File: config.mk
export PLATFORM = asap7
export DESIGN_NAME = usbfs_packet_rx
export DESIGN_NICKNAME = d
export VERILOG_FILES = /design/src/rtl/usbfs_pkg.sv /design/src/rtl/usbfs_crc_byte.sv /design/src/rtl/usbfs_packet_rx.sv
export SDC_FILE = /design/constraint.sdc
export NUM_CORES = 1
export LEC_CHECK = 0
export BUFFER_PORTS_ARGS = -buffer_cell BUFx2_ASAP7_75t_R
export CORE_MARGIN = 1.2
export CORE_UTILIZATION = 55
export CORNER = BC
export DETAILED_ROUTE_END_ITERATION = 8
export PLACE_DENSITY = 0.85
export SLEW_MARGIN = 5
export SYNTH_ARGS = -nofsm -noshare
export SYNTH_HDL_FRONTEND = slang
export SYNTH_SLANG_ARGS = --single-unit
File: constraint.sdc
# times in ps, capacitances in fF
create_clock -name clk -period 220 [get_ports clk]
set_input_delay 22 -clock clk [delete_from_list [all_inputs] [get_ports clk]]
set_output_delay 22 -clock clk [all_outputs]
set_load 3 [all_outputs]
File: src/rtl/usbfs_pkg.sv
// Shared definitions for the USB full-speed device core packet layers.
//   - PID values (4-bit, the low nibble of the PID byte on the wire)
//   - CRC5 / CRC16 polynomials (reflected, LSB-first), seeds and good residuals
//   - Receive packet FSM state type
//   - pid_check(): PID byte integrity test (high nibble is the complement of low)
package usbfs_pkg;

  // Token PIDs
  localparam logic [3:0] PID_OUT   = 4'h1;
  localparam logic [3:0] PID_IN    = 4'h9;
  localparam logic [3:0] PID_SETUP = 4'hD;
  localparam logic [3:0] PID_SOF   = 4'h5;
  // Data PIDs
  localparam logic [3:0] PID_DATA0 = 4'h3;
  localparam logic [3:0] PID_DATA1 = 4'hB;
  // Handshake PIDs
  localparam logic [3:0] PID_ACK   = 4'h2;
  localparam logic [3:0] PID_NAK   = 4'hA;
  localparam logic [3:0] PID_STALL = 4'hE;

  // CRC5 covers the 11-bit token field plus its own 5 bits.
  localparam logic [4:0]  CRC5_POLY      = 5'h14;
  localparam logic [4:0]  CRC5_INIT      = 5'h1F;
  localparam logic [4:0]  CRC5_RESIDUAL  = 5'h06;

  // CRC16 covers the data payload plus its own 2 bytes.
  localparam logic [15:0] CRC16_POLY     = 16'hA001;
  localparam logic [15:0] CRC16_INIT     = 16'hFFFF;
  localparam logic [15:0] CRC16_RESIDUAL = 16'hB001;

  typedef enum logic [2:0] {
    ST_IDLE,
    ST_PID,
    ST_TOKEN,
    ST_DATA,
    ST_HSHK,
    ST_ERR
  } rx_state_e;

  function automatic logic pid_check(input logic [7:0] pid_byte);
    return pid_byte[7:4] == ~pid_byte[3:0];
  endfunction

endpackage

File: src/rtl/usbfs_crc_byte.sv
// One-byte LSB-first CRC update for a reflected polynomial.
// Purely combinational: the caller holds the CRC register.
//   crc_in  [WIDTH-1:0]  current CRC value
//   data    [7:0]        byte to absorb, bit 0 is processed first
//   crc_out [WIDTH-1:0]  CRC after absorbing all 8 bits
module usbfs_crc_byte #(
  parameter int unsigned      WIDTH = 16,
  parameter logic [WIDTH-1:0] POLY  = 16'hA001
) (
  input  logic [WIDTH-1:0] crc_in,
  input  logic [7:0]       data,
  output logic [WIDTH-1:0] crc_out
);

  always_comb begin
    logic [WIDTH-1:0] c;
    c = crc_in;
    for (int i = 0; i < 8; i++) begin
      if (c[0] ^ data[i]) begin
        c = (c >> 1) ^ POLY;
      end else begin
        c = c >> 1;
      end
    end
    crc_out = c;
  end

endmodule

File: src/rtl/usbfs_packet_rx.sv
// Receive packet layer of the USB full-speed device core.
// Turns the byte stream from the bit-level receiver into packets:
// checks the PID, extracts the token field, checks CRC5/CRC16, strips the
// trailing CRC16 bytes from data payloads and reports okay/bad at the end.
//
// Input strobes: rx_sta, rx_byte_en and rx_fin are single-cycle qualifiers
// with no back-pressure; a byte is consumed in the cycle rx_byte_en is high.
// rx_sta takes priority over everything and restarts packet parsing.
// Output strobes: rp_byte_en and rp_fin are single-cycle and must be taken
// when high; rp_okay only has meaning while rp_fin is high (0 otherwise).
//
// Ports:
//   clk, rst          clock, asynchronous active-high reset
//   rx_sta            SYNC detected, a new packet begins
//   rx_byte_en/rx_byte received byte strobe and data (LSB first on the wire)
//   rx_fin            EOP seen
//   rp_pid            PID of the current/last packet
//   rp_addr           token field {ENDP, ADDR}
//   rp_byte_en/rp_byte payload byte strobe and data (CRC16 bytes excluded)
//   rp_fin/rp_okay    end-of-packet pulse and its good/bad qualifier
module usbfs_packet_rx
  import usbfs_pkg::*;
#(
  parameter logic [9:0] DATA_MAXLEN = 10'd1023
) (
  input  logic        clk,
  input  logic        rst,
  input  logic        rx_sta,
  input  logic        rx_byte_en,
  input  logic [7:0]  rx_byte,
  input  logic        rx_fin,
  output logic [3:0]  rp_pid,
  output logic [10:0] rp_addr,
  output logic        rp_byte_en,
  output logic [7:0]  rp_byte,
  output logic        rp_fin,
  output logic        rp_okay
);

  rx_state_e   state;
  rx_state_e   state_next;

  logic [4:0]  crc5;
  logic [4:0]  crc5_upd;
  logic [15:0] crc16;
  logic [15:0] crc16_upd;
  logic [10:0] byte_cnt;   // data bytes after the PID, CRC included
  logic [1:0]  tok_cnt;    // token bytes after the PID
  logic [7:0]  tok_lo;     // first token byte, held until the second arrives
  logic [7:0]  dly_new;    // most recent data byte
  logic [7:0]  dly_old;    // data byte before that
  logic        data_ok;
  logic        fin_okay;

  usbfs_crc_byte #(
    .WIDTH (5),
    .POLY  (CRC5_POLY)
  ) u_crc5 (
    .crc_in  (crc5),
    .data    (rx_byte),
    .crc_out (crc5_upd)
  );

  usbfs_crc_byte #(
    .WIDTH (16),
    .POLY  (CRC16_POLY)
  ) u_crc16 (
    .crc_in  (crc16),
    .data    (rx_byte),
    .crc_out (crc16_upd)
  );

  // byte_cnt includes the two CRC bytes, so the payload limit is MAXLEN+2.
  // The counter saturates well above any legal limit, so a saturated count
  // always fails the length test.
  assign data_ok = (byte_cnt >= 11'd2) &&
                   (crc16 == CRC16_RESIDUAL) &&
                   ({1'b0, byte_cnt} <= ({2'b00, DATA_MAXLEN} + 12'd2));

  // ---------------------------------------------------------------------
  // FSM state register
  // ---------------------------------------------------------------------
  always_ff @(posedge clk or posedge rst) begin
    if (rst) begin
      state <= ST_IDLE;
    end else begin
      state <= state_next;
    end
  end

  // ---------------------------------------------------------------------
  // FSM next state and end-of-packet verdict
  // ---------------------------------------------------------------------
  always_comb begin
    state_next = state;
    fin_okay   = 1'b0;
    if (rx_sta) begin
      state_next = ST_PID;
    end else if (rx_fin) begin
      state_next = ST_IDLE;
      case (state)
        ST_TOKEN: fin_okay = (tok_cnt == 2'd2) && (crc5 == CRC5_RESIDUAL);
        ST_DATA:  fin_okay = data_ok;
        ST_HSHK:  fin_okay = 1'b1;
        default:  fin_okay = 1'b0;
      endcase
    end else if (rx_byte_en) begin
      case (state)
        ST_PID: begin
          if (!pid_check(rx_byte)) begin
            state_next = ST_ERR;
          end else begin
            case (rx_byte[3:0])
              PID_OUT, PID_IN, PID_SETUP, PID_SOF: state_next = ST_TOKEN;
              PID_DATA0, PID_DATA1:                state_next = ST_DATA;
              PID_ACK, PID_NAK, PID_STALL:         state_next = ST_HSHK;
              default:                             state_next = ST_ERR;
            endcase
          end
        end
        ST_TOKEN: begin
          if (tok_cnt == 2'd2) state_next = ST_ERR;
        end
        ST_HSHK:  state_next = ST_ERR;
        default:  state_next = state;
      endcase
    end
  end

  // ---------------------------------------------------------------------
  // Datapath: CRCs, counters, delay line and registered outputs
  // ---------------------------------------------------------------------
  always_ff @(posedge clk or posedge rst) begin
    if (rst) begin
      crc5       <= '0;
      crc16      <= '0;
      byte_cnt   <= '0;
      tok_cnt    <= '0;
      tok_lo     <= '0;
      dly_new    <= '0;
      dly_old    <= '0;
      rp_pid     <= '0;
      rp_addr    <= '0;
      rp_byte_en <= 1'b0;
      rp_byte    <= '0;
      rp_fin     <= 1'b0;
      rp_okay    <= 1'b0;
    end else begin
      rp_byte_en <= 1'b0;
      rp_fin     <= 1'b0;
      rp_okay    <= 1'b0;
      if (rx_sta) begin
        crc5     <= CRC5_INIT;
        crc16    <= CRC16_INIT;
        byte_cnt <= '0;
        tok_cnt  <= '0;
      end else if (rx_fin) begin
        rp_fin  <= 1'b1;
        rp_okay <= fin_okay;
      end else if (rx_byte_en) begin
        case (state)
          ST_PID: begin
            rp_pid   <= rx_byte[3:0];
            crc5     <= CRC5_INIT;
            crc16    <= CRC16_INIT;
            byte_cnt <= '0;
            tok_cnt  <= '0;
          end
          ST_TOKEN: begin
            // A third byte sends the FSM to ERR; the field is left as is.
            if (tok_cnt != 2'd2) begin
              crc5    <= crc5_upd;
              tok_cnt <= tok_cnt + 2'd1;
              if (tok_cnt == 2'd0) begin
                tok_lo <= rx_byte;
              end else begin
                rp_addr <= {rx_byte[2:0], tok_lo};
              end
            end
          end
          ST_DATA: begin
            crc16 <= crc16_upd;
            if (byte_cnt != 11'h7FF) byte_cnt <= byte_cnt + 11'd1;
            // The last two bytes of any data packet are its CRC, so a byte
            // is only known to be payload once two more have followed it.
            if (byte_cnt >= 11'd2) begin
              rp_byte_en <= 1'b1;
              rp_byte    <= dly_old;
            end
            dly_old <= dly_new;
            dly_new <= rx_byte;
          end
          default: ;
        endcase
      end
    end
  end

endmodule

==> results of run 1 <==
## cells in the mapped netlist (3+ instances only)
cell type / count / share of area [%]
OA21x2: 40 / 6.1
DFFASRHQNx1: 87 / 49
AND2x2: 23 / 3.0
AO21x1: 10 / 1.3
INVx1: 54 / 3.5
XOR2x2: 10 / 2.4
XNOR2x1: 7 / 1.8
BUFx6f: 4 / 0.87
OA211x2: 3 / 0.52
NOR2x1: 8 / 1.0
AO32x1: 3 / 0.52
OR3x1: 8 / 1.0
AND3x1: 11 / 1.4
NAND2x1: 41 / 5.3
BUFx3: 4 / 0.52
AND5x1: 3 / 0.52
BUFx2: 10 / 1.1
AOI22x1: 18 / 3.9
XNOR2x2: 34 / 8.1
AND4x1: 9 / 1.4
AOI21x1: 13 / 2.3
OAI21x1: 5 / 0.87
## per-layer routing
metal / vias up / track usage [%] / wire length, um
M7: - / 0 / 0
M5: 0 / 2.95 / 40
M1: 1579 / - / -
M4: 33 / 1.53 / 92
M6: 0 / 0 / 0
M3: 224 / 16.5 / 612
M2: 2411 / 18.1 / 399
## power by group
part	switching, mW	internal [mW]	total (mW)
combinational	0.134	0.132	0.266
sequential	0.0219	0.483	0.505
clock	0.218	0.165	0.383
## worst max path at each step
stage / start / to / depth (start not counted)
final: state[2] / byte_cnt[9] / 7
after global routing: crc16[1] / crc16[0] / 7
after CTS: crc16[2] / crc16[0] / 7
after detailed placement: crc16[2] / crc16[0] / 7
after global placement: state[2] / byte_cnt[9] / 7
after floorplan: state[1] / tok_lo[7] / 9
## cells in the final DEF, fill, tap and decap left out, types with 2 or more instances in the layout
cell type     n
DFFASRHQNx1  87
TIEHIx1      87
INVx1        53
BUFx2        46
NAND2x1      41
OA21x2       40
XNOR2x2      34
AND2x2       23
BUFx3        19
AOI22x1      18
AOI21x1      13
AND3x1       11
XOR2x2       10
AO21x1       10
AND4x1        9
BUFx4         9
NOR2x1        8
OR3x1         8
XNOR2x1       7
OAI21x1       5
INVx4         4
BUFx6f        4
INVx2         3
OA211x2       3
AND5x1        3
AO32x1        3
OR4x1         2
OR2x2         2
INVx5         2
## state kept, by name (all words and copies together) (netlist names), 3 cells and up
register and flops:
byte_cnt 11, tok_lo 8, crc5 5, crc16 16, rp_addr 11, dly_new 8
rp_pid 4, state 3, dly_old 8, rp_byte 8
## kinds of logic after synthesis
logic type,after synthesis
compound gates,98
other cells,1
simple gates,110
xor+xnor,51
flops,87
buf+inv,77
## stage by stage
stage               utilization (%)  instances  instance area (um^2)  power [mW]
floorplan                         -        510                  71.1       0.741
global placement               64.2        629                  76.4       0.777
detailed placement             64.2        629                  76.4       0.781
CTS                            66.2        653                  78.7        1.16
global route                   66.3        655                  78.9        1.19
finish                         66.3        655                  78.9        1.15
## critical path, delay by kind of cell, from the launching register on
| family | cells | cell delay [ps] |
|---|---|---|
| and+or+nand+nor | 3 | 71 |
| DFF | 1 | 56 |
| AOI/OAI and AO/OA | 2 | 56 |
| buffers and inverters | 2 | 18 |
## final cells by class
class	count	area, um^2
clock buffer	11	1.33
clock inverter	5	0.467
fill	537	40.1
inverter	57	2.58
multi-input combinational	259	29.8
sequential	87	33.0
tap	80	2.33
tie	87	3.81
timing repair buffer	69	5.60
## timing repair
item / 4_1_cts / 5_1_grt
hold endpoints to repair: 40 / 0
setup endpoints to repair: 0 / 1
hold buffers: 8 / 0
setup buffers: 0 / 2
==> impl_metrics.ini, run 1 <==
[sta]
tns_ps = 0
rsz0062_at_grt = false
final.min_clock_period_ps = 214
max-slew-margin-rel_pct = 66.8
holdWs_ps = 2.45
period_share_pct = 97.4
fmax_ghz = 4.67
hold_viol = 0
final_max_slew_viol_count = 0
final.setup.worst_slack_ps = 5.77
setup_violations = 0
tightest_slew_ps = 106
fin_skew_ps = 3.63

[logic_synthesis]
synth.cell_area_um2 = 67.4
synth_compound_area_share_pct = 17.0
async_reset_ff_share_pct = 100
syn_inst = 424
yosysSeqAreaShare_pct = 49.0
yosys.area_share.adder_pct = 0
avgSynthCellArea_um2 = 0.159
synth_cell_types = 38
ys.flop_type = DFFASRHQNx1
ys_seq_elements = 87
synth_comb_area_leader = compound AO/OA/AOI/OAI gates
synth-simple-area-share_pct = 15.0
synth_warnings = 1
synth_xor_area_share_pct = 12.3

[setup_path]
reg2reg_depth = 7
crit_chain = INVx1 > OR4x1 > AO221x2 > OR2x2 > OR3x1 > AO221x1 > INVx2
arrival_ps = 250
reg2reg_from = state[2]
slowest_delay_ps = 56
timing.rr.end = byte_cnt[9]
startpoint_type = register
path_class = register to register
regToRegSetupSlack_ps = 6
crit_path_end_kind = register
cp_max_fo = 6
critical_path_required_ps = 256
crit_slowest_cell = DFFASRHQNx1

[power]
ir_drop_mv = 7.09
leakage_nw = 44.7
pwr_density_cell_nw_per_um2 = 14600

[clock_tree]
cts.clk_slew.worst_paths_ps = 20
htree_levels = 3
cts_tree = built
cts_buffers = 9
cts_resized = 0
cts_buffer_depth = 2
cts-root-buf = BUFx4
cts_sinks = 87
clkLatencyLatePin_ps = 48

[placement]
place_hpwl_um = 857
port_buffers = 38
place_congestion = 0.598
pre_cts_ws_ps = 7.98

[floorplan]
design.die.area_um2 = 181
rows = 40
io_pins = 39
die_w_um = 13.5
chipHeight_um = 13.5
core_area_um2 = 119
start_util_pct = 56.6

[layout]
nets = 583
syn_to_final_growth_pct = 17.1
antenna_cells = 0
drive_gt1_share_pct = 35.8

[run]
timing.max_cap.violations = 0

[min_path]
holdPathStages = 3
holdCritStartpoint = rx_byte_en
worstHoldEndpoint = state[1]
hp-class = input port to register

[grt]
grt_usage_pct = 7.97
grt_max_degree = 34
grt_pass1_wl_um = 1880
first_global_vias = 3852
grt_remaining_overflow = 0

[routing]
wire_per_inst_um = 1.75
via_per_inst = 6.48
ant_nets = 0
dr_total_vias = 4247
drt_iter0_markers = 98
drc_errors = 0
drt-total-wl_um = 1140
drt-pass1-iter-count = 3

[outcome]
status = finished clean
(Power assumes the default switching activity.)
==> run 2: changes to the inputs <==
--- a/config.mk
+++ b/config.mk
@@ -5,6 +5,7 @@
 export SDC_FILE = /design/constraint.sdc
 export NUM_CORES = 1
 export LEC_CHECK = 0
+export ABC_AREA = 1
 export BUFFER_PORTS_ARGS = -buffer_cell BUFx2_ASAP7_75t_R
 export CORE_MARGIN = 1.2
 export CORE_UTILIZATION = 55
==> run 2 against run 1 <==
Against the previous run:
- clock skew is 0.42 ps lower
- global-route usage is 0.75 points higher
- combinational power is 14% higher
- highest routed layer unchanged
- total power is 4.0% higher
- clock-buffer cell count is 1 lower
- wire length is 9.6% higher
- sequential share of layout area is 1.5 points lower
- via count is 7.0% higher
- synthesized cell count is 9.0% higher
- sequential power is 8.7% higher
- synthesized area is 2.6% higher
==> impl_metrics.ini, run 2 <==
[power]
ir_drop_mv = 8.79
switching_power_mw = 0.407
pwr-share-seq_pct = 45.7
leakage_nw = 44.2
power_frac_comb_pct = 25.3
p_int_mw = 0.793
power_mw = 1.20
pwr_density_cell_nw_per_um2 = 14600
pwr-share-clk_pct = 29.0
p_sw_share_pct = 33.9

[setup_path]
critical_path_required_ps = 254
startpoint_type = register
path_class = register to register
cpMostUsedCell = AOI21x1
slowest_delay_ps = 51
crit_chain = XOR2x2 > XOR2x2 > NAND2x2 > AOI21x1 > INVx1 > AOI21x1 > OAI21x1 > NAND2x1 > AOI21x1 > AOI21x1
crit_start = crc16[1]
reg2reg_depth = 10
cp_max_fo = 4
crit_path_end_kind = register
arrival_ps = 251
crit_slowest_cell = DFFASRHQNx1
reg2reg_from = crc16[1]

[logic_synthesis]
ys_seq_elements = 87
synth_cell_types = 37
synth_warnings = 1
ys.flop_type = DFFASRHQNx1
synthTopCellsByArea = DFFASRHQNx1 (48%), XOR2x2 (6.5%), NOR2x1 (6.5%)
synth_top_area_share_pct = 47.7
synth_common_cells = DFFASRHQNx1 (87), INVx1 (70), NOR2x1 (51)
avgSynthCellArea_um2 = 0.150
synth_top_area_cell = DFFASRHQNx1
async_reset_ff_share_pct = 100
syn_inst = 462
yosysSeqAreaShare_pct = 47.7
synth.cell_area_um2 = 69.1
yosysMostFrequentCell = DFFASRHQNx1

[min_path]
holdCritStartpoint = rx_byte[4]
hp-class = input port to register
holdPathStages = 3

[grt]
grt_usage_pct = 8.72
grt_max_degree = 34
first_global_vias = 4257
grt_pass1_wl_um = 2040
grt_remaining_overflow = 0

[routing]
wire_per_inst_um = 1.77
ant_nets = 0
drt-total-wl_um = 1250
drt-pass1-iter-count = 2
drt_iter0_markers = 107
drc_errors = 0
dr_total_vias = 4543
via_per_inst = 6.43

[sta]
fin_skew_ps = 3.21
final.min_clock_period_ps = 217
max-slew-margin-rel_pct = 70.6
tns_ps = 0
tightest_slew_ps = 94.1
fmax_ghz = 4.61
period_share_pct = 98.6
hold_viol = 0
setup_violations = 0
rsz0062_at_grt = true
final_max_slew_viol_count = 0

[floorplan]
rows = 40
design.die.area_um2 = 185
chipHeight_um = 13.6
start_util_pct = 57.5
core_area_um2 = 120
io_pins = 39
die_w_um = 13.6

[layout]
reg_top3 = crc16 (16), byte_cnt (11), rp_addr (11)
syn_to_final_growth_pct = 18.6
nets = 636
drive_gt1_share_pct = 28.5
regMostFlops = crc16
layout_common_cells = DFFASRHQNx1 (87), TIEHIx1 (87), INVx1 (68), NOR2x1 (51), AO21x1 (49)
antenna_cells = 0
fin_util_pct = 68.2
fin_area_um2 = 81.9
largest_reg_flops = 16

[outcome]
status = finished clean

[clock_tree]
cts_tree = built
cts.clk_slew.worst_paths_ps = 19
htree_levels = 3
cts_buffer_depth = 2
clkLatencyLatePin_ps = 49
cts-root-buf = BUFx4
cts_sinks = 87
cts_buffers = 9

[placement]
place_hpwl_um = 970
port_buffers = 38
place_congestion = 0.584
postPlaceCellArea_um2 = 79.4

[run]
timing.max_cap.violations = 0
-- run 2: per-stage QoR --
| stage | hold WS, ps | instances | setup slack (ps) |
|---|---|---|---|
| 2_1_floorplan | 19.3 | 548 | -6.79 |
| 3_3_place_gp | 39.4 | 682 | 5.70 |
| 3_5_place_dp | 40.2 | 682 | 0.508 |
| 4_1_cts | 0.365 | 704 | 2.37 |
| 5_1_grt | 0.219 | 707 | -4.10 |
| 6_report | 3.87 | 707 | 3.07 |
-- run 2: worst max-delay path: cells and delay by family (launching register included) --
family	cells	cell delay (ps)
AND/OR/NAND/NOR	2	24
XOR/XNOR	2	64
buffers and inverters	1	9
AO/OA/AOI/OAI	5	54
flip-flops	1	51
-- run 2: area by class of cell --
class	count	area (um^2)
fill	557	38.2
sequential	87	33.0
multi-input combinational	285	31.1
timing repair buffer	77	6.14
inverter	76	3.99
tie	87	3.81
tap	80	2.33
clock buffer	10	1.15
clock inverter	5	0.394
-- run 2: logic make-up after synthesis --
kind of cell / count (synthesis) / share of synthesized area, %
flops: 87 / 47.7
other cells: 1 / 0.0633
buf+inv: 91 / 7.66
simple gates: 131 / 18.1
xor+xnor: 39 / 9.05
compound gates: 113 / 17.4
-- run 2: path summary, 6_finish.rpt --
path,to,slack [ps]
setup / recovery,crc16[0],3
hold / removal,tok_lo[4],4
setup reg to reg,crc16[0],3
hold reg to reg,byte_cnt[3],41
max in group asynchronous,byte_cnt[5],140
min in group asynchronous,rp_byte[5],11
-- run 2: what timing repair did --
item	in CTS	in global routing
resized for setup	0	4
pin swaps	0	5
setup buffers	0	1
setup endpoints to repair	1	9
gates cloned	1	1
hold endpoints to repair	28	1
hold buffers	6	1
-- run 2: power by group through the flow --
stage               Combinational [mW]  Clock, mW  Sequential (mW)
CTS                              0.300      0.351            0.549
finish                           0.304      0.348            0.549
floorplan                        0.247          0            0.561
global route                     0.317      0.369            0.551
detailed placement               0.296          0            0.563
global placement                 0.291          0            0.562
-- run 2: layer usage --
metal | wire (um) | track usage (%) | vias up
M1 | - | - | 1727
M2 | 434 | 18.9 | 2505
M3 | 671 | 18.6 | 268
M4 | 108 | 2.26 | 43
M5 | 40 | 2.95 | 0
M6 | 0 | 0 | 0
M7 | 0 | 0 | -
==> run 3: changes to the inputs <==
--- a/config.mk
+++ b/config.mk
@@ -11,6 +11,7 @@
 export CORE_UTILIZATION = 55
 export CORNER = BC
 export DETAILED_ROUTE_END_ITERATION = 8
+export GPL_TIMING_DRIVEN = 0
 export PLACE_DENSITY = 0.85
 export SLEW_MARGIN = 5
 export SYNTH_ARGS = -nofsm -noshare
==> run 3 against run 2 <==
Against the previous run:
- clock skew is 0.57 ps higher
- first-iteration DRC count down 6.5%
- core utilization is 1.1 points higher
- critical path depth up 1
- global-route usage barely moved
- setup slack worse by 1.8 ps
- largest power group unchanged
- wire length is 1.3% higher
- non-clock buffer count up 8
==> impl_metrics.ini, run 3 (synthesized netlist as in run 2, its figures left out) <==
[layout]
layout_common_cells = DFFASRHQNx1 (87), TIEHIx1 (87), INVx1 (68), BUFx2 (58), AO21x1 (48)
fillers = 538
largest_reg_flops = 16
syn_to_final_growth_pct = 20.5
nets = 642
drive_gt1_share_pct = 30.3
reg_top3 = crc16 (16), byte_cnt (11), rp_addr (11)
antenna_cells = 0
instances_no_fill = 713
regMostFlops = crc16

[routing]
ant_nets = 0
drc_errors = 0
drt_iter0_markers = 100
drt-pass1-iter-count = 3
via_per_inst = 6.46
drt-total-wl_um = 1270
wire_per_inst_um = 1.78
dr_total_vias = 4603

[grt]
grt_remaining_overflow = 0
grt_pass1_wl_um = 2060
grt_max_degree = 41
first_global_vias = 4336
grt_usage_pct = 8.71

[sta]
tightest_slew_ps = 80.6
hold_viol = 0
tns_ps = 0
setup_violations = 0
period_share_pct = 99.4
final.min_clock_period_ps = 219
max-slew-margin-rel_pct = 74.8
final_max_slew_viol_count = 0
fin_skew_ps = 3.79
final.setup.worst_slack_ps = 1.31
rsz0062_at_grt = true
fmax_ghz = 4.57

[min_path]
hp-class = input port to register

[floorplan]
rows = 40
io_pins = 39
start_util_pct = 57.5
chipHeight_um = 13.6
core_area_um2 = 120
die_w_um = 13.6
design.die.area_um2 = 185

[setup_path]
critical_path_required_ps = 265
cp_max_fo = 7
startpoint_type = register
crit_path_end_kind = register
arrival_ps = 263
path_class = register to register
crit_chain = INVx3 > AND3x4 > NOR2x1 > OA21x2 > AO21x2 > INVx5 > NAND2x2 > NOR2x2 > BUFx6f > NOR2x1 > AO21x1
cpMostUsedCell = NOR2x1
crit_slowest_cell = DFFASRHQNx1
slowest_delay_ps = 58

[power]
leakage_nw = 45.9
pwr_density_cell_nw_per_um2 = 14600
power_mw = 1.21
ir_drop_mv = 10.6

[clock_tree]
cts.clk_slew.worst_paths_ps = 20
clkLatencyLatePin_ps = 48
cts_sinks = 87
cts-root-buf = BUFx4
cts_tree = built
htree_levels = 3
cts_buffer_depth = 2
cts_buffers = 9

[run]
timing.max_cap.violations = 0

[outcome]
status = finished clean

[placement]
pre_cts_ws_ps = -20.2
place_hpwl_um = 932
place_congestion = 0.615
port_buffers = 35
place_inst = 665
## run 3: changes by cell type in the layout (fill, tap and decap cells not counted), sizes merged
cell / previous run / this run
INV: 80 / 79
NOR2: 55 / 53
BUF: 87 / 96
## run 3: timing repair
| item | in CTS | in global routing |
|---|---|---|
| setup buffers | 12 | 9 |
| hold endpoints to repair | 29 | 0 |
| hold buffers | 13 | 0 |
| resized for setup | 5 | 9 |
| pin swaps | 2 | 6 |
| setup endpoints to repair | 28 | 25 |
## run 3: power breakdown
group / total (mW) / leakage [nW] / switching, mW / internal, mW
sequential: 0.552 / 9.96 / 0.0404 / 0.512
combinational: 0.311 / 34.7 / 0.163 / 0.148
clock: 0.350 / 1.22 / 0.204 / 0.146
total: 1.21 / 45.9 / 0.407 / 0.806
## run 3: final cells by class
cell class,count,area (um^2),area share (%)
Buffer,14,1.21,1.45
Clock buffer,11,1.22,1.47
Clock inverter,4,0.350,0.420
Inverter,76,4.02,4.83
Multi-Input combinational cell,283,31.3,37.6
Sequential cell,87,33.0,39.6
Tap cell,80,2.33,2.80
Tie cell,87,3.81,4.57
Timing Repair Buffer,71,6.04,7.25
## run 3: critical path: cells and delay by family (launching register included)
family | cells | cell delay [ps]
compound gates | 3 | 57
flops | 1 | 58
buf+inv | 3 | 37
simple gates | 5 | 59
## run 3: through the flow
stage	area, um^2	hold WS (ps)	util [%]
global placement	77.8	40.2	64.7
floorplan	72.9	19.3	-
finish	83.2	4.39	69.3
detailed placement	78.4	37.7	65.3
CTS	82.2	3.53	68.4
global route	83.2	1.78	69.3
## run 3: path summary, 6_finish.rpt
| check | cells after the start | slack (ps) | from | endpoint |
|---|---|---|---|---|
| worst min register to register | 1 | 41 | byte_cnt[3] | byte_cnt[3] |
| worst max register to register | 11 | 1 | state[1] | tok_lo[6] |
| worst max-delay path | 11 | 1 | state[1] | tok_lo[6] |
| max in group asynchronous | 5 | 151 | rst | byte_cnt[5] |
| min in group asynchronous | 4 | 10 | rst | dly_old[5] |
| worst min-delay path | 3 | 4 | rx_byte[1] | tok_lo[1] |
## run 3: layer usage
metal	GRT usage, %	up-vias	routed length (um)
M2	19.6	2531	438
M3	17.9	293	648
M1	-	1737	-
M4	2.07	42	137
M5	3.17	0	45
M6	0	0	0
M7	0	-	0
